This design was run with a modified .lib file in place of the original IHP SG13G2 PDK's. Gate delays, capacitances and power were changed (see the excerpt below), so these are not the results of the original IHP SG13G2. The PDK's .lef, .gds and wire RC files are unchanged.

===== src/rtl/mem_initiator.sv =====
// mem_initiator
//   Bus initiator that arbitrates an instruction-fetch port and a data port
//   onto one single-port memory. One transaction is in flight at a time; the
//   response is returned to the port that issued it. A watchdog completes a
//   transaction with zero data and a sticky error if the memory never answers.
//
// Parameters
//   timeout     number of cycles after issue in which mem_ready is accepted
//               (1..65535)
//
// Ports
//   clock       rising-edge clock
//   reset       synchronous active-high reset
//   imem_*      fetch requester: valid/addr in, rdata/ready out
//   dmem_*      data requester: valid/addr/wdata/wstrb in, rdata/ready out
//   mem_*       memory side: valid/instr/addr/wdata/wstrb out, rdata/ready in
//   mem_error   sticky watchdog-expiry flag, cleared only by reset
module mem_initiator #(
  parameter int unsigned timeout = 255
) (
  input  logic        clock,
  input  logic        reset,

  input  logic        imem_valid,
  input  logic [31:0] imem_addr,
  output logic [31:0] imem_rdata,
  output logic        imem_ready,

  input  logic        dmem_valid,
  input  logic [31:0] dmem_addr,
  input  logic [31:0] dmem_wdata,
  input  logic [3:0]  dmem_wstrb,
  output logic [31:0] dmem_rdata,
  output logic        dmem_ready,

  output logic        mem_valid,
  output logic        mem_instr,
  output logic [31:0] mem_addr,
  output logic [31:0] mem_wdata,
  output logic [3:0]  mem_wstrb,
  input  logic [31:0] mem_rdata,
  input  logic        mem_ready,
  output logic        mem_error
);

  localparam logic [15:0] TimeoutW = 16'(timeout);

  typedef enum logic [1:0] {
    IDLE = 2'd0,
    BUSY = 2'd1,
    RESP = 2'd2
  } state_t;

  state_t      state_q, state_d;
  logic [15:0] count_q, count_d;
  logic        last_instr_q, last_instr_d;   // 1: fetch was served last

  logic        mem_valid_d, mem_instr_d, mem_error_d;
  logic [31:0] mem_addr_d, mem_wdata_d;
  logic [3:0]  mem_wstrb_d;
  logic        imem_ready_d, dmem_ready_d;
  logic [31:0] imem_rdata_d, dmem_rdata_d;
  logic [31:0] resp_data;
  logic        pick_instr;

  // Fetch wins when it is alone, or on a tie when data was served last.
  assign pick_instr = imem_valid && (!dmem_valid || !last_instr_q);

  // NOTE: state is updated with non-blocking assignments so every register
  // samples the pre-edge values; blocking here would create ordering races.
  always_ff @(posedge clock) begin
    if (reset) begin
      state_q      <= IDLE;
      count_q      <= '0;
      last_instr_q <= 1'b1;
      mem_valid    <= 1'b0;
      mem_instr    <= 1'b0;
      mem_addr     <= '0;
      mem_wdata    <= '0;
      mem_wstrb    <= '0;
      mem_error    <= 1'b0;
      imem_ready   <= 1'b0;
      dmem_ready   <= 1'b0;
      imem_rdata   <= '0;
      dmem_rdata   <= '0;
    end else begin
      state_q      <= state_d;
      count_q      <= count_d;
      last_instr_q <= last_instr_d;
      mem_valid    <= mem_valid_d;
      mem_instr    <= mem_instr_d;
      mem_addr     <= mem_addr_d;
      mem_wdata    <= mem_wdata_d;
      mem_wstrb    <= mem_wstrb_d;
      mem_error    <= mem_error_d;
      imem_ready   <= imem_ready_d;
      dmem_ready   <= dmem_ready_d;
      imem_rdata   <= imem_rdata_d;
      dmem_rdata   <= dmem_rdata_d;
    end
  end

  always_comb begin
    // NOTE: every signal gets a default before the case so no path leaves
    // one unassigned, which would otherwise infer a latch.
    state_d      = state_q;
    count_d      = count_q;
    last_instr_d = last_instr_q;
    mem_valid_d  = 1'b0;
    mem_instr_d  = mem_instr;
    mem_addr_d   = mem_addr;
    mem_wdata_d  = mem_wdata;
    mem_wstrb_d  = mem_wstrb;
    mem_error_d  = mem_error;
    imem_ready_d = 1'b0;
    dmem_ready_d = 1'b0;
    imem_rdata_d = imem_rdata;
    dmem_rdata_d = dmem_rdata;
    resp_data    = '0;

    unique case (state_q)
      IDLE: begin
        if (imem_valid || dmem_valid) begin
          state_d     = BUSY;
          count_d     = '0;
          mem_valid_d = 1'b1;
          mem_instr_d = pick_instr;
          if (pick_instr) begin
            mem_addr_d  = imem_addr;
            mem_wdata_d = '0;
            mem_wstrb_d = '0;
          end else begin
            mem_addr_d  = dmem_addr;
            mem_wdata_d = dmem_wdata;
            mem_wstrb_d = dmem_wstrb;
          end
        end
      end

      BUSY: begin
        // The issue cycle (mem_valid high) never accepts a response. The count
        // therefore equals the number of accept-window cycles already begun,
        // and the last accepted cycle is the one where it equals timeout.
        if (mem_valid) begin
          count_d = count_q + 16'd1;
        end else if (mem_ready || count_q == TimeoutW) begin
          state_d   = RESP;
          resp_data = mem_ready ? mem_rdata : '0;
          if (!mem_ready) begin
            mem_error_d = 1'b1;
          end
          if (mem_instr) begin
            imem_ready_d = 1'b1;
            imem_rdata_d = resp_data;
          end else begin
            dmem_ready_d = 1'b1;
            dmem_rdata_d = resp_data;
          end
        end else begin
          count_d = count_q + 16'd1;
        end
      end

      RESP: begin
        // Requesters still hold valid in this cycle, so no arbitration here.
        state_d      = IDLE;
        last_instr_d = mem_instr;
      end

      default: state_d = IDLE;
    endcase
  end

endmodule


===== config.mk =====
export PLATFORM = ihp-sg13g2
export DESIGN_NAME = mem_initiator
export DESIGN_NICKNAME = d
export VERILOG_FILES = /design/src/rtl/mem_initiator.sv
export SDC_FILE = /design/constraint.sdc
export NUM_CORES = 1
export LEC_CHECK = 0
export ABC_AREA = 1
export BUFFER_PORTS_ARGS = -buffer_cell sg13g2_buf_2
export CAP_MARGIN = 20
export CORE_UTILIZATION = 40
export CTS_CLUSTER_DIAMETER = 60
export DETAILED_ROUTE_END_ITERATION = 7
export GPL_TIMING_DRIVEN = 0
export LIB_FILES = /design/modified/sg13g2_stdcell_typ_1p20V_25C.lib
export PLACE_DENSITY_LB_ADDON = 0.15
export SYNTH_ARGS = -nofsm -noshare
export SYNTH_HDL_FRONTEND = slang
export SYNTH_SLANG_ARGS = --single-unit

===== constraint.sdc =====
create_clock -name clock -period 2.4 [get_ports clock]
set_input_delay 0.24 -clock clock [delete_from_list [all_inputs] [get_ports clock]]
set_output_delay 0.24 -clock clock [all_outputs]
set_load 0.02 [all_outputs]

===== ihp-sg13g2_excerpts/config.mk =====
# From ihp-sg13g2/config.mk (excerpt)
# A value set with ?= is a default, which the design's own settings replace.
export DONT_USE_CELLS += \
sg13g2_lgcp_1 \
sg13g2_sighold \
sg13g2_slgcp_1 \
sg13g2_dfrbp_2
export CORE_MARGIN ?= 17.5
export PLACE_DENSITY ?= 0.65
export MIN_ROUTING_LAYER    ?= Metal2
export MAX_ROUTING_LAYER    ?= Metal5

===== ihp-sg13g2_excerpts/tech.lef =====
# From ihp-sg13g2/lef/sg13g2_tech.lef (excerpt)
LAYER Metal1
  TYPE ROUTING ;
  DIRECTION HORIZONTAL ;
  PITCH 0.42 ;
  WIDTH 0.16 ;
END Metal1
LAYER Metal2
  TYPE ROUTING ;
  DIRECTION VERTICAL ;
  PITCH 0.48 ;
  WIDTH 0.20 ;
END Metal2
LAYER Metal3
  TYPE ROUTING ;
  DIRECTION HORIZONTAL ;
  PITCH 0.42 ;
  WIDTH 0.20 ;
END Metal3
LAYER Metal4
  TYPE ROUTING ;
  DIRECTION VERTICAL ;
  PITCH 0.48 ;
  WIDTH 0.20 ;
END Metal4
LAYER Metal5
  TYPE ROUTING ;
  DIRECTION HORIZONTAL ;
  PITCH 0.42 ;
  WIDTH 0.20 ;
END Metal5
# From ihp-sg13g2/lef/sg13g2_stdcell.lef (excerpt)
SITE CoreSite
  CLASS CORE ;
  SIZE 0.48 BY 3.78 ;
END CoreSite

===== ihp-sg13g2_excerpts/setRC.tcl =====
# From ihp-sg13g2/setRC.tcl (excerpt)
# Resistance in kohm and capacitance in pF, per um of wire. Final timing uses extracted values instead.
set_layer_rc -layer Metal2 -resistance 2.53519E-03 -capacitance 1.69121E-04
set_layer_rc -layer Metal3 -resistance 1.54329E-03 -capacitance 1.82832E-04
set_layer_rc -layer Metal4 -resistance 6.31424E-04 -capacitance 1.66454E-04
set_layer_rc -layer Metal5 -resistance 6.84051E-04 -capacitance 8.57431E-05
set_wire_rc -signal -resistance 2.07259E-03 -capacitance 1.73072E-04
set_wire_rc -clock -resistance 2.48603E-03 -capacitance 1.44812E-04

===== ihp-sg13g2_excerpts/modified/cells.lib =====
/* Modified .lib (not the original IHP SG13G2 values) */
/* Excerpt of the modified library that the flow read. It holds, for a selection of cell families,
   the type with the most total area after synthesis of run 1. Some cells of the worst setup path
   after layout of run 1 are included. Delay tables are given for some arcs of that path, cut to the
   rows and columns near its slews and loads. Of an arc's conditions, only those that set its delay
   on the path are kept. The other tables are samples, cut to their first index points. Other cells,
   attributes and tables are omitted. */
/* /design/modified/sg13g2_stdcell_typ_1p20V_25C.lib (modified) */
library (sg13g2_stdcell_typ_1p20V_25C) {
  delay_model : table_lookup;
  capacitive_load_unit (1,pf);
  leakage_power_unit : "1pW";
  time_unit : "1ns";
  voltage_unit : "1V";
  input_threshold_pct_fall : 50;
  input_threshold_pct_rise : 50;
  nom_voltage : 1.2;
  output_threshold_pct_fall : 50;
  output_threshold_pct_rise : 50;
  slew_lower_threshold_pct_fall : 20;
  slew_lower_threshold_pct_rise : 20;
  slew_upper_threshold_pct_fall : 80;
  slew_upper_threshold_pct_rise : 80;
  power_lut_template (POWER_7x7ds1) {
    variable_1 : input_transition_time;
    variable_2 : total_output_net_capacitance;
  }
  lu_table_template (TIMING_DELAY_7x7ds1) {
    variable_1 : input_net_transition;
    variable_2 : total_output_net_capacitance;
  }
  power_lut_template (passive_POWER_7x1ds1) {
    variable_1 : input_transition_time;
  }
  cell (sg13g2_a21oi_1) {
    area : 9.072;
    cell_leakage_power : 81.2787;
    pin (Y) {
      direction : "output";
      function : "!((A1*A2)+B1)";
      timing () {
        related_pin : "A1";
        timing_sense : negative_unate;
        timing_type : combinational;
        cell_rise (TIMING_DELAY_7x7ds1) {
          index_1 ("0.0186, 0.0966, 0.174");
          index_2 ("0.001, 0.0234, 0.039");
          values ( \
            "0.0684889, 0.260906, 0.392355", \
            "0.106066, 0.308297, 0.440364", \
            "0.126635, 0.34814, 0.481888" \
          );
        }
      }
    }
    pin (A1) {
      direction : "input";
      capacitance : 0.00319476;
    }
    pin (A2) {
      direction : "input";
      capacitance : 0.00323246;
    }
    pin (B1) {
      direction : "input";
      capacitance : 0.00305099;
    }
  }
  cell (sg13g2_buf_1) {
    area : 7.2576;
    pin (X) {
      direction : "output";
      function : "A";
      timing () {
        related_pin : "A";
        timing_sense : positive_unate;
        timing_type : combinational;
        cell_rise (TIMING_DELAY_7x7ds1) {
          index_1 ("0.0186, 0.0966");
          index_2 ("0.0234, 0.039");
          values ( \
            "0.133765, 0.184314", \
            "0.173104, 0.223735" \
          );
        }
        cell_fall (TIMING_DELAY_7x7ds1) {
          index_1 ("0.0186, 0.0966, 0.174, 0.3294");
          index_2 ("0.001, 0.0234, 0.039, 0.0648");
          values ( \
            "0.06113, 0.125154, 0.165618, 0.232195", \
            "0.0991583, 0.164878, 0.205419, 0.272049", \
            "0.122288, 0.189618, 0.230286, 0.297093", \
            "0.153961, 0.225723, 0.26628, 0.333162" \
          );
        }
      }
    }
    pin (A) {
      direction : "input";
      capacitance : 0.00291977;
    }
  }
  cell (sg13g2_buf_8) {
    area : 23.5872;
    cell_leakage_power : 727.325;
    pin (X) {
      direction : "output";
      function : "A";
    }
    pin (A) {
      direction : "input";
      capacitance : 0.0110499;
    }
  }
  cell (sg13g2_dfrbpq_1) {
    area : 48.9888;
    cell_leakage_power : 449.254;
    pin (Q) {
      direction : "output";
      function : "IQ";
      timing () {
        related_pin : "CLK";
        timing_sense : non_unate;
        timing_type : rising_edge;
        cell_rise (TIMING_DELAY_7x7ds1) {
          index_1 ("0.0186, 0.0966");
          index_2 ("0.001, 0.0234, 0.039");
          values ( \
            "0.129739, 0.183891, 0.219844", \
            "0.160923, 0.215553, 0.251601" \
          );
        }
      }
    }
    pin (CLK) {
      direction : "input";
      capacitance : 0.00335131;
      internal_power () {
        rise_power (passive_POWER_7x1ds1) {
          index_1 ("0.0186, 0.0966");
          values ( \
            "0.0101631, 0.00980766" \
          );
        }
      }
    }
    pin (D) {
      direction : "input";
      capacitance : 0.00171774;
    }
    pin (RESET_B) {
      direction : "input";
      capacitance : 0.00615486;
    }
    ff (IQ,IQN) {
      clear : "RESET_B'";
      clocked_on : "CLK";
      next_state : "D";
    }
  }
  cell (sg13g2_inv_1) {
    area : 5.4432;
    cell_leakage_power : 50.4026;
    pin (Y) {
      direction : "output";
      function : "!(A)";
      timing () {
        related_pin : "A";
        timing_sense : negative_unate;
        timing_type : combinational;
        cell_fall (TIMING_DELAY_7x7ds1) {
          index_1 ("0.0186, 0.0966, 0.174");
          index_2 ("0.001, 0.0234, 0.039");
          values ( \
            "0.0304222, 0.110387, 0.16311", \
            "0.0607168, 0.18031, 0.237887", \
            "0.0771224, 0.232399, 0.300143" \
          );
        }
      }
    }
    pin (A) {
      direction : "input";
      capacitance : 0.00301082;
    }
  }
  cell (sg13g2_nand2_1) {
    area : 7.2576;
    cell_leakage_power : 78.8082;
    pin (Y) {
      direction : "output";
      function : "!(A*B)";
      timing () {
        related_pin : "A";
        timing_sense : negative_unate;
        timing_type : combinational;
        cell_fall (TIMING_DELAY_7x7ds1) {
          index_1 ("0.0186, 0.0966");
          index_2 ("0.001, 0.0234, 0.039");
          values ( \
            "0.0262299, 0.108004, 0.163458", \
            "0.0460501, 0.144071, 0.200254" \
          );
        }
      }
    }
    pin (A) {
      direction : "input";
      capacitance : 0.00320338;
    }
    pin (B) {
      direction : "input";
      capacitance : 0.00330571;
    }
  }
  cell (sg13g2_nand3_1) {
    area : 9.072;
    pin (Y) {
      direction : "output";
      function : "!(A*B*C)";
      timing () {
        related_pin : "C";
        timing_sense : negative_unate;
        timing_type : combinational;
        cell_fall (TIMING_DELAY_7x7ds1) {
          index_1 ("0.0186, 0.0966");
          index_2 ("0.001, 0.0234, 0.039");
          values ( \
            "0.0497215, 0.167486, 0.248335", \
            "0.0721168, 0.194674, 0.275956" \
          );
        }
      }
    }
    pin (A) {
      direction : "input";
      capacitance : 0.00319654;
    }
    pin (B) {
      direction : "input";
      capacitance : 0.00334053;
    }
    pin (C) {
      direction : "input";
      capacitance : 0.00330688;
    }
  }
  cell (sg13g2_nor2_1) {
    area : 7.2576;
    cell_leakage_power : 97.0205;
    pin (Y) {
      direction : "output";
      function : "!(A+B)";
      timing () {
        related_pin : "A";
        timing_sense : negative_unate;
        timing_type : combinational;
        cell_rise (TIMING_DELAY_7x7ds1) {
          index_1 ("0.0186, 0.0966");
          index_2 ("0.001, 0.0234, 0.039");
          values ( \
            "0.0398505, 0.164271, 0.249561", \
            "0.0623301, 0.193838, 0.279415" \
          );
        }
      }
      internal_power () {
        related_pin : "B";
        rise_power (POWER_7x7ds1) {
          index_1 ("0.0186, 0.0966");
          index_2 ("0.001, 0.0234");
          values ( \
            "0.00206115, 0.00244667", \
            "0.00198418, 0.00221294" \
          );
        }
      }
    }
    pin (A) {
      direction : "input";
      capacitance : 0.00334475;
    }
    pin (B) {
      direction : "input";
      capacitance : 0.00321097;
    }
  }
  cell (sg13g2_o21ai_1) {
    area : 9.072;
    cell_leakage_power : 89.9144;
    pin (Y) {
      direction : "output";
      function : "!((A1+A2)*B1)";
      timing () {
        related_pin : "B1";
        timing_sense : negative_unate;
        timing_type : combinational;
        when : "(!A1 * A2)";
        cell_rise (TIMING_DELAY_7x7ds1) {
          index_1 ("0.0186, 0.0966");
          index_2 ("0.001, 0.0234");
          values ( \
            "0.0317157, 0.125674", \
            "0.0604903, 0.17818" \
          );
        }
      }
      internal_power () {
        related_pin : "B1";
        rise_power (POWER_7x7ds1) {
          index_1 ("0.0186, 0.0966, 0.174");
          index_2 ("0.001, 0.0234");
          values ( \
            "0.00177792, 0.00231708", \
            "0.00161691, 0.00206929", \
            "0.00177258, 0.00191743" \
          );
        }
      }
    }
    pin (A1) {
      direction : "input";
      capacitance : 0.00428187;
    }
    pin (A2) {
      direction : "input";
      capacitance : 0.00424256;
    }
    pin (B1) {
      direction : "input";
      capacitance : 0.00407623;
    }
  }
  cell (sg13g2_tiehi) {
    area : 7.2576;
    cell_leakage_power : 37.1623;
    pin (L_HI) {
      direction : "output";
      function : "1";
    }
  }
}

(results with the modified .lib)
# The excerpt's cells in the synthesized netlist of run 1
[synth_cell_usage]
columns = ["cell_type", "count", "total_area_um2"]
rows = [
  ["dfrbpq_1", 156, 7642.3],
  ["nor2_1", 174, 1262.8],
  ["o21ai_1", 100, 907.2],
  ["nand2_1", 117, 849.1],
  ["inv_1", 104, 566.1],
  ["nand3_1", 57, 517.1],
  ["buf_8", 15, 353.8],
  ["buf_1", 30, 217.7],
  ["a21oi_1", 3, 27.2],
  ["tiehi", 1, 7.3],
  ["other types (12)", 120, 1173.9],
  ["all cells", 877, 13524.5],
]

# Cell delays on the worst setup path of the routed design of run 1
# Loads are pin plus wire capacitance. Wire resistance can move a delay away from a plain table lookup.
[layout_path_start]
path_type = "reg2reg"
launch_clk_at_ns = 0.4860
[layout_path_arcs]
columns = ["cell_type", "pins", "edges", "wire_delay_in_ns", "input_slew_ns", "load_pF", "arc_delay_ns", "out_arrival_ns"]
rows = [
  ["dfrbpq_1", "CLK to Q", "rise to rise", 0.0000, 0.0325, 0.0098, 0.1565, 0.6425],
  ["nand2_1", "A to Y", "rise to fall", 0.0000, 0.0409, 0.0038, 0.0425, 0.6851],
  ["nand2_1", "A to Y", "fall to rise", 0.0000, 0.0319, 0.0037, 0.0300, 0.7151],
  ["buf_1", "A to X", "rise to rise", 0.0000, 0.0258, 0.0317, 0.1641, 0.8793],
  ["inv_1", "A to Y", "rise to fall", 0.0003, 0.1566, 0.0333, 0.2619, 1.1415],
  ["buf_1", "A to X", "fall to fall", 0.0002, 0.1990, 0.0204, 0.1862, 1.3279],
  ["buf_1", "A to X", "fall to fall", 0.0003, 0.0864, 0.0559, 0.2430, 1.5712],
  ["nand2b_1", "B to Y", "fall to rise", 0.0003, 0.2052, 0.0041, 0.0740, 1.6454],
  ["nand3_1", "C to Y", "rise to fall", 0.0000, 0.0558, 0.0039, 0.0759, 1.7213],
  ["dlygate4sd3_1", "A to X", "fall to fall", 0.0000, 0.0700, 0.0063, 0.4707, 2.1921],
  ["o21ai_1", "B1 to Y", "fall to rise", 0.0001, 0.0532, 0.0029, 0.0534, 2.2455],
]
[layout_capture]
arrival_time_ns = 2.2456
required_ns = 2.7708
path_slack_ns = 0.5252

(results with the modified .lib)
==> impl_results.md, run 1 <==
- GRT Overall Usage: under 10%
- Simple-gate portion of the synthesized area: 26.9%
- Initial antenna violation count: 0
- CTS tree: built
- Placed inst area: 0.0175 mm2
- Crit-path max FO: 8
- Ys Warns: 1
- Synthesized area: 0.0135 mm2
- Syn Area/Cell: 15.4 um2
- Crit path cell chain: nand2_1 > nand2_1 > buf_1 > inv_1 > buf_1 > buf_1 > nand2b_1 > nand3_1 > dlygate4sd3_1 > o21ai_1
- Area growth from synthesis to layout: 48.9%
- Complex-gate fraction of the synthesized area: 6.99%
- Min cycle time layout: 1.87 ns
- GP Congestion: about 0.6
- Post-CTS setup repair buffer count: 0
- Power Density: 332 mW/mm2
- XOR/XNOR Fraction of Synth Area: 0%
- Antenna viol nets, final: 0
- Die Wd: 219 um
- Final net count: 1611
- Setup TNS: 0 ns
- First-pass GRT wire length: 53900 um
- Crit-path slowest cell: dlygate4sd3_1
- Failing checks: max-fanout violations
- CP startpoint kind: register
- Share of layout cells above drive strength 1: between 20% and 30%
- Max cap viols: 0
- Row count: 48
- Longest Clk Path Bufs: 3
- Status: finished, violations left
- Register area share after synthesis: 56.5%
- Crit path largest cell delay: between 0.4 and 0.5 ns
- Max-slew violations: 0
- WL final: 35700 um
- CP Class: register to register
- I/O pins: 274
- Critical Path RT: 2.77 ns
- FMAX: 0.533 GHz
- Reg clk slew, reported paths: about 0.030 ns
- Number of global-route vias before repair: 7677
- Maximum vdd drop: 0.00836 V
- Critical Path AT: 2.25 ns
- Clk Latency, worst-skew pair: 0.49 ns
- Die height: 219 um
- Slew margin rel.: 87.0%
- Starting density of the core: 40.7%
- # clock sinks: 156
- Port Buffers: about 270
- Root Buffer: buf_8
- Placeable core area: 0.0333 mm2
- Filler instances: 1769
- Cells after Synth: 877
- Final instance area: 0.0201 mm2
- Number of diodes: 0
- Total Die Area: 0.0479 mm2
- Initial drt markers: about 420
- Final setup fails: 0
- Yosys cell types: 22
- Worst-Margin Slew: between 0.3 and 0.4 ns
- DR pass1 iterations: 5
- Max-fanout violation count: 1
- DR vias/cell: 4.98
- DR DRC count: 0
- Drt wl/cell: 24.2 um
- Multiplexer area fraction after synthesis: 0%
- Largest family of logic cells by synthesized area: simple AND/OR/NAND/NOR gates
- Lkg Pwr: around 720 nW
- DR vias: 7356
- Largest net degree at the start of global routing: 17
- Crit end category: register
- RSZ-0062 raised after global routing: no
- Yosys reg bits: 156
- Final Hold Fails: 0
- Clock Skews: 0.0118 ns
- Post-DP HPWL: between 20000 and 30000 um
- Remaining global-route overflow: 0
- Top cell by count, worst path: buf_1
- Htree depth: 5
- Hold Crit Class: input port to register
- Final worst path period share: 78.1%
- N_taps: 0
- CTS buffer count: 49
==> sequential cells by signal (all words and copies together), names as in the netlist, 2 cells and up <==
name        cells
dmem_rdata     32
state_q         2
mem_wdata      32
imem_rdata     32
mem_wstrb       4
mem_addr       32
count_q        16
==> cells by family (layout without fill, tap and decap cells) <==
group	after synthesis	after routing
and+or+nand+nor	451	451
buffers and inverters	165	609
DFF	156	156
AOI/OAI and AO/OA	104	104
other	1	156
==> cells in the final DEF (no fill, tap or decap) <==
cell type,count
a21oi_1,3
a22oi_1,1
buf_1,81
buf_16,16
buf_2,287
buf_8,48
dfrbpq_1,156
dlygate4sd3_1,68
inv_1,104
inv_2,3
inv_8,2
nand2_1,117
nand2_2,4
nand2b_1,8
nand3_1,57
nor2_1,174
nor2_2,14
nor2b_1,3
nor2b_2,2
nor3_1,67
nor3_2,4
nor4_1,1
o21ai_1,100
tiehi,156
==> layout make-up <==
type                       count  area (um2)  share of cell area (%)
multi-input combinational    555        4580                    22.7
inverter                     109         624                    3.10
clock buffer                  53        1540                    7.65
sequential                   156        7640                    37.9
buffer                        56         671                    3.33
tie                          156        1130                    5.62
timing repair buffer         391        3950                    19.6
==> through the flow <==
stage	hold WS (ns)	power, mW	instances	setup slack (ns)	util (%)
4_1_cts	0.00477	6.72	1476	0.543	60.5
2_1_floorplan	0.254	3.90	1032	1.18	-
3_5_place_dp	0.256	4.19	1355	0.615	52.6
6_report	0.0201	6.69	1476	0.525	60.5
5_1_grt	0.00201	6.94	1476	0.369	60.5
3_3_place_gp	0.253	4.15	1304	0.864	51.5
==> routing by layer <==
layer / track usage [%] / wire length, um
Metal2: 24.6 / 18300
Metal3: 16.0 / 16300
Metal4: 0.212 / 1090
Metal5: 0 / 22
==> timing repair <==
action                                 CTS  global route
endpoints found under the hold margin   67             0
hold buffers                            68             0
gates resized for setup                  0             0
==> power by group <==
| part | switching [mW] | internal [mW] |
|---|---|---|
| Clock | 1.06 | 1.42 |
| Sequential | 0.0621 | 3.43 |
| Combinational | 0.473 | 0.259 |
| Total | 1.59 | 5.10 |
==> worst max-delay path: cells and delay by family, from the launching register on <==
family                 cells  cell delay (ns)
buffers and inverters      5             1.32
and+or+nand+nor            4             0.22
DFF                        1             0.16
AOI/OAI and AO/OA          1             0.05
==> path summary, 6_finish.rpt <==
kind                                     to  depth (start not counted)                       from  slack (ns)
setup / recovery  mem_addr[30]$_SDFFE_PP0P_                         10  last_instr_q$_SDFFE_PP1P_        0.53
hold reg to reg   mem_addr[12]$_SDFFE_PP0P_                          2  mem_addr[12]$_SDFFE_PP0P_        0.26
setup reg to reg  mem_addr[30]$_SDFFE_PP0P_                         10  last_instr_q$_SDFFE_PP1P_        0.53
hold / removal     mem_addr[0]$_SDFFE_PP0P_                          3               imem_addr[0]        0.02
==> Yosys cell counts <==
library cell  number  area share, %
a21oi_1            3           0.20
a22oi_1            1          0.080
buf_1             30            1.6
buf_2             11           0.74
buf_8             15            2.6
dfrbpq_1         156             57
inv_1            104            4.2
inv_2              3           0.16
inv_8              2           0.27
nand2_1          117            6.3
nand2_2            4           0.32
nand2b_1           8           0.54
nand3_1           57            3.8
nor2_1           174            9.3
nor2_2            14            1.1
nor2b_1            3           0.20
nor2b_2            2           0.19
nor3_1            67            4.5
nor3_2             4           0.48
nor4_1             1          0.080
o21ai_1          100            6.7
tiehi              1          0.054
Note: power is estimated with default switching activity, not from simulation.
==> run 2: changes to the inputs <==
--- a/config.mk
+++ b/config.mk
@@ -5,7 +5,7 @@
 export SDC_FILE = /design/constraint.sdc
 export NUM_CORES = 1
 export LEC_CHECK = 0
-export ABC_AREA = 1
+export ABC_AREA = 0
 export BUFFER_PORTS_ARGS = -buffer_cell sg13g2_buf_2
 export CAP_MARGIN = 20
 export CORE_UTILIZATION = 40
==> constraint.sdc (replaced) <==
create_clock -name clock -period 1.6 [get_ports clock]
set_input_delay 0.16 -clock clock [delete_from_list [all_inputs] [get_ports clock]]
set_output_delay 0.16 -clock clock [all_outputs]
set_load 0.02 [all_outputs]
(results with the modified .lib)
==> run 2 against run 1 <==
  * The run ends with max-fanout violations, negative setup slack unresolved
  * Global-route usage grew 0.75 points
  * Area after synthesis decreased by 3.1%
  * Clock skew is 0.0051 ns lower
  * Register-to-register slack got worse by 0.65 ns
  * Combinational power is 75% higher
  * Final cell count fell by 3.0%
  * Clock-buffer cell count unchanged
  * Sequential share of layout area fell by 3.7 points
  * Synthesized cell count down 16%
  * Die area is 2.6% lower
  * Power grew 51%
==> impl_results.md, run 2 <==
- Worst setup margin: -0.124 ns (was 0.525 ns)
- Root Buffer: buf_8 (unchanged)
- Number of diodes: 0 (unchanged)
- Number of global-route vias before repair: 7726 (was 7677)
- Register area share after synthesis: 58.3% (was 56.5%)
- Antenna viol nets, final: 0 (unchanged)
- Die Wd: 216 um (was 219 um)
- I/O pins: 274 (unchanged)
- Largest family of logic cells by synthesized area: simple AND/OR/NAND/NOR gates (unchanged)
- Most common cell in the netlist: dfrbpq_1 (was nor2_1)
- Largest net degree at the start of global routing: 17 (unchanged)
- Largest cells by area after synthesis: dfrbpq_1, a21oi_1, mux2_1 (was dfrbpq_1, nor2_1, o21ai_1)
- Syn Area/Cell: 17.7 um2 (was 15.4 um2)
- Filler instances: 1392 (was 1769)
- DR vias/cell: 5.41 (was 4.98)
- Final instance area: 0.0223 mm2 (was 0.0201 mm2)
- N_taps: 0 (unchanged)
- Crit. Startpoint: state_q[1]$_SDFFE_PP0P_ (was last_instr_q$_SDFFE_PP1P_)
- Placeable core area: 0.0321 mm2 (was 0.0333 mm2)
- Max cap viols: 0 (unchanged)
- GP Congestion: 0.571 (was 0.605)
- Power Density: 454 mW/mm2 (was 332 mW/mm2)
- Synth Flop Type: dfrbpq_1 (unchanged)
- WL final: 39400 um (was 35700 um)
- XOR/XNOR Fraction of Synth Area: 0% (unchanged)
- Yosys top cell by area: dfrbpq_1 (unchanged)
- Row count: 47 (was 48)
- Failing checks: max-fanout violations, negative setup slack (was max-fanout violations)
- RR Endpoint: dmem_rdata[13]$_SDFFE_PP0P_ (was mem_addr[30]$_SDFFE_PP0P_)
- Reg clk slew, reported paths: 0.03 ns (about the same)
- Post-DP HPWL: 27300 um (was 27600 um)
- Starting density of the core: 40.9% (was 40.7%)
- Simple-gate portion of the synthesized area: 20.2% (was 26.9%)
- Max-fanout violation count: 1 (unchanged)
- Complex-gate fraction of the synthesized area: 10.5% (was 6.99%)
- Multiplexer area fraction after synthesis: 5.12% (was 0%)
- Commonest non-fill, non-tap cell in the layout: buf_2 (unchanged)
- First-pass GRT wire length: 57200 um (was 53900 um)
- CP startpoint kind: register (unchanged)
- Synth top cells by count: dfrbpq_1, nor2_1, a21oi_1 (was nor2_1, dfrbpq_1, nand2_1)
- DR vias: 7751 (was 7356)
- # clock sinks: 156 (unchanged)
- Slew margin rel.: 87.0% (about the same)
- Core Util, Final: 69.6% (was 60.5%)
- Critical Path AT: 2.09 ns (was 2.25 ns)
- Critical Path RT: 1.97 ns (was 2.77 ns)
- Ys Warns: 1 (unchanged)
- Post-synth top area share: 58.3% (was 56.5%)
- Crit-path max FO: 8 (unchanged)
- Yosys reg bits: 156 (unchanged)
- Hold_sp: reset (was imem_addr[0])
- Total Die Area: 0.0467 mm2 (was 0.0479 mm2)
- Placed inst area: 0.0171 mm2 (was 0.0175 mm2)
- Synthesized area: 0.0131 mm2 (was 0.0135 mm2)
- Final net count: 1567 (was 1611)
- Lkg Pwr: 657 nW (was 716 nW)
- Final Hold Fails: 0 (unchanged)
- Hold Crit Class: input port to register (unchanged)
- Final worst path period share: 108% (was 78.1%)
- Port Buffers: 272 (unchanged)
- DP Worst Slack: -0.661 ns (was 0.615 ns)
- Die height: 216 um (was 219 um)
- FF-to-FF path depth: 11 (was 10)
- Crit end category: register (unchanged)
- DR DRC count: 0 (unchanged)
- Status: finished, violations left (unchanged)
- Longest Clk Path Bufs: 3 (unchanged)
- Initial drt markers: 436 (was 423)
- GRT Overall Usage: 10.7% (was 9.96%)
- Clock Skews: 0.00667 ns (was 0.0118 ns)
- DR pass1 iterations: 5 (unchanged)
- R2R Setup Slk: -0.12 ns (was 0.53 ns)
- Area growth from synthesis to layout: 70.3% (was 48.9%)
- Most frequent cells in the layout: buf_2, tiehi, dfrbpq_1 (was buf_2, nor2_1, dfrbpq_1, tiehi, nand2_1)
- CTS buffer count: 49 (unchanged)
- Initial antenna violation count: 0 (unchanged)
- FMAX: 0.580 GHz (was 0.533 GHz)
- Reg-to-reg startpoint: state_q[1]$_SDFFE_PP0P_ (was last_instr_q$_SDFFE_PP1P_)
- CP endpoint: dmem_rdata[13]$_SDFFE_PP0P_ (was mem_addr[30]$_SDFFE_PP0P_)
- Share of layout cells above drive strength 1: 30.9% (was 25.7%)
- CP Class: register to register (unchanged)
- Worst-Margin Slew: 0.326 ns (about the same)
- Drt wl/cell: 27.5 um (was 24.2 um)
- Final setup fails: 61 (was 0)
- Maximum vdd drop: 0.0118 V (was 0.00836 V)
- Cell count after placement: 1223 (was 1355)
- Cell Count, Final, Fillers Out: 1432 (was 1476)
- Min cycle time layout: 1.72 ns (was 1.87 ns)
- CTS tree: built (unchanged)
- RSZ-0062 raised after global routing: yes (was no)
- Yosys cell types: 28 (was 22)
- Htree depth: 5 (unchanged)
- Max-slew violations: 0 (unchanged)
- Remaining global-route overflow: 0 (unchanged)
- Clk Latency, worst-skew pair: 0.49 ns (about the same)
- Cells after Synth: 741 (was 877)
run 2: changes by cell type after synthesis, sizes merged, moves of 7 or more:
cell,delta
nor2,-110
nand2,-109
o21ai,-89
a21oi,+80
inv,-61
nand2b,+58
a22oi,+38
mux2,+37
nor3,-34
nand3,+12
nand4,+9
or3,+7
run 2: where the power goes:
| group | switching [mW] | internal [mW] | total (mW) |
|---|---|---|---|
| combinational | 0.708 | 0.574 | 1.28 |
| clock | 1.57 | 2.12 | 3.70 |
| sequential | 0.0776 | 5.08 | 5.16 |
| total | 2.36 | 7.78 | 10.1 |
run 2: timing repair:
action                                  in CTS  in global routing
pin swaps                                   24                 28
endpoints found under the setup margin     110                119
setup buffers                               19                  9
gates resized for setup                    110                 69
hold buffers                               132                  0
hold endpoints to repair                   132                  0
run 2: critical path, cell delays in order (launching register included):
cell	delay (ns)
dfrbpq_1	0.17
nand2b_1	0.08
buf_1	0.13
buf_4	0.15
or3_1	0.20
a21oi_2	0.16
buf_2	0.18
buf_16	0.13
buf_16	0.09
buf_16	0.08
nand3_1	0.10
a21oi_2	0.13
run 2: through the flow:
step	TNS, ns	total power, mW	hold WS, ns
final	-3.18	10.1	0.0443
after detailed placement	-53.48	6.15	0.268
after global placement	-18.35	6.09	0.265
after global routing	-10.75	10.5	0.0638
after floorplan	0	5.74	0.284
after CTS	-0.885	10.1	0.0313
run 2: logic make-up after synthesis:
group,after synthesis
other,1
buffers and inverters,108
flip-flops,156
multiplexers,37
AND/OR/NAND/NOR,302
AO/OA/AOI/OAI,137
run 2: worst min-delay path by stage:
stage          slack [ns]                          end  depth (start not counted)
6_report             0.04      state_q[1]$_SDFFE_PP0P_                          3
5_1_grt              0.06      state_q[1]$_SDFFE_PP0P_                          3
4_1_cts              0.03      state_q[1]$_SDFFE_PP0P_                          3
3_5_place_dp         0.27    mem_addr[16]$_SDFFE_PP0P_                          2
2_1_floorplan        0.28  dmem_rdata[30]$_SDFFE_PP0P_                          2
3_3_place_gp         0.27    mem_addr[23]$_SDFFE_PP0P_                          2
run 2: final cells by class:
cell class / count / area [um2] / share of cell area (%)
Buffer: 57 / 820 / 3.67
Clock buffer: 53 / 1540 / 6.90
Inverter: 48 / 261 / 1.17
Multi-Input combinational cell: 476 / 4920 / 22.1
Sequential cell: 156 / 7660 / 34.3
Tie cell: 156 / 1130 / 5.07
Timing Repair Buffer: 486 / 5990 / 26.8
run 2: routing by layer:
| layer | GRT usage (%) | part of all wire (%) | up-vias | wire, um |
|---|---|---|---|---|
| Metal1 | - | - | 3896 | - |
| Metal5 | 0 | 0.033 | - | 13 |
| Metal2 | 27.9 | 54 | 3632 | 21200 |
| Metal4 | 0.328 | 4.4 | 2 | 1730 |
| Metal3 | 16.0 | 42 | 221 | 16500 |
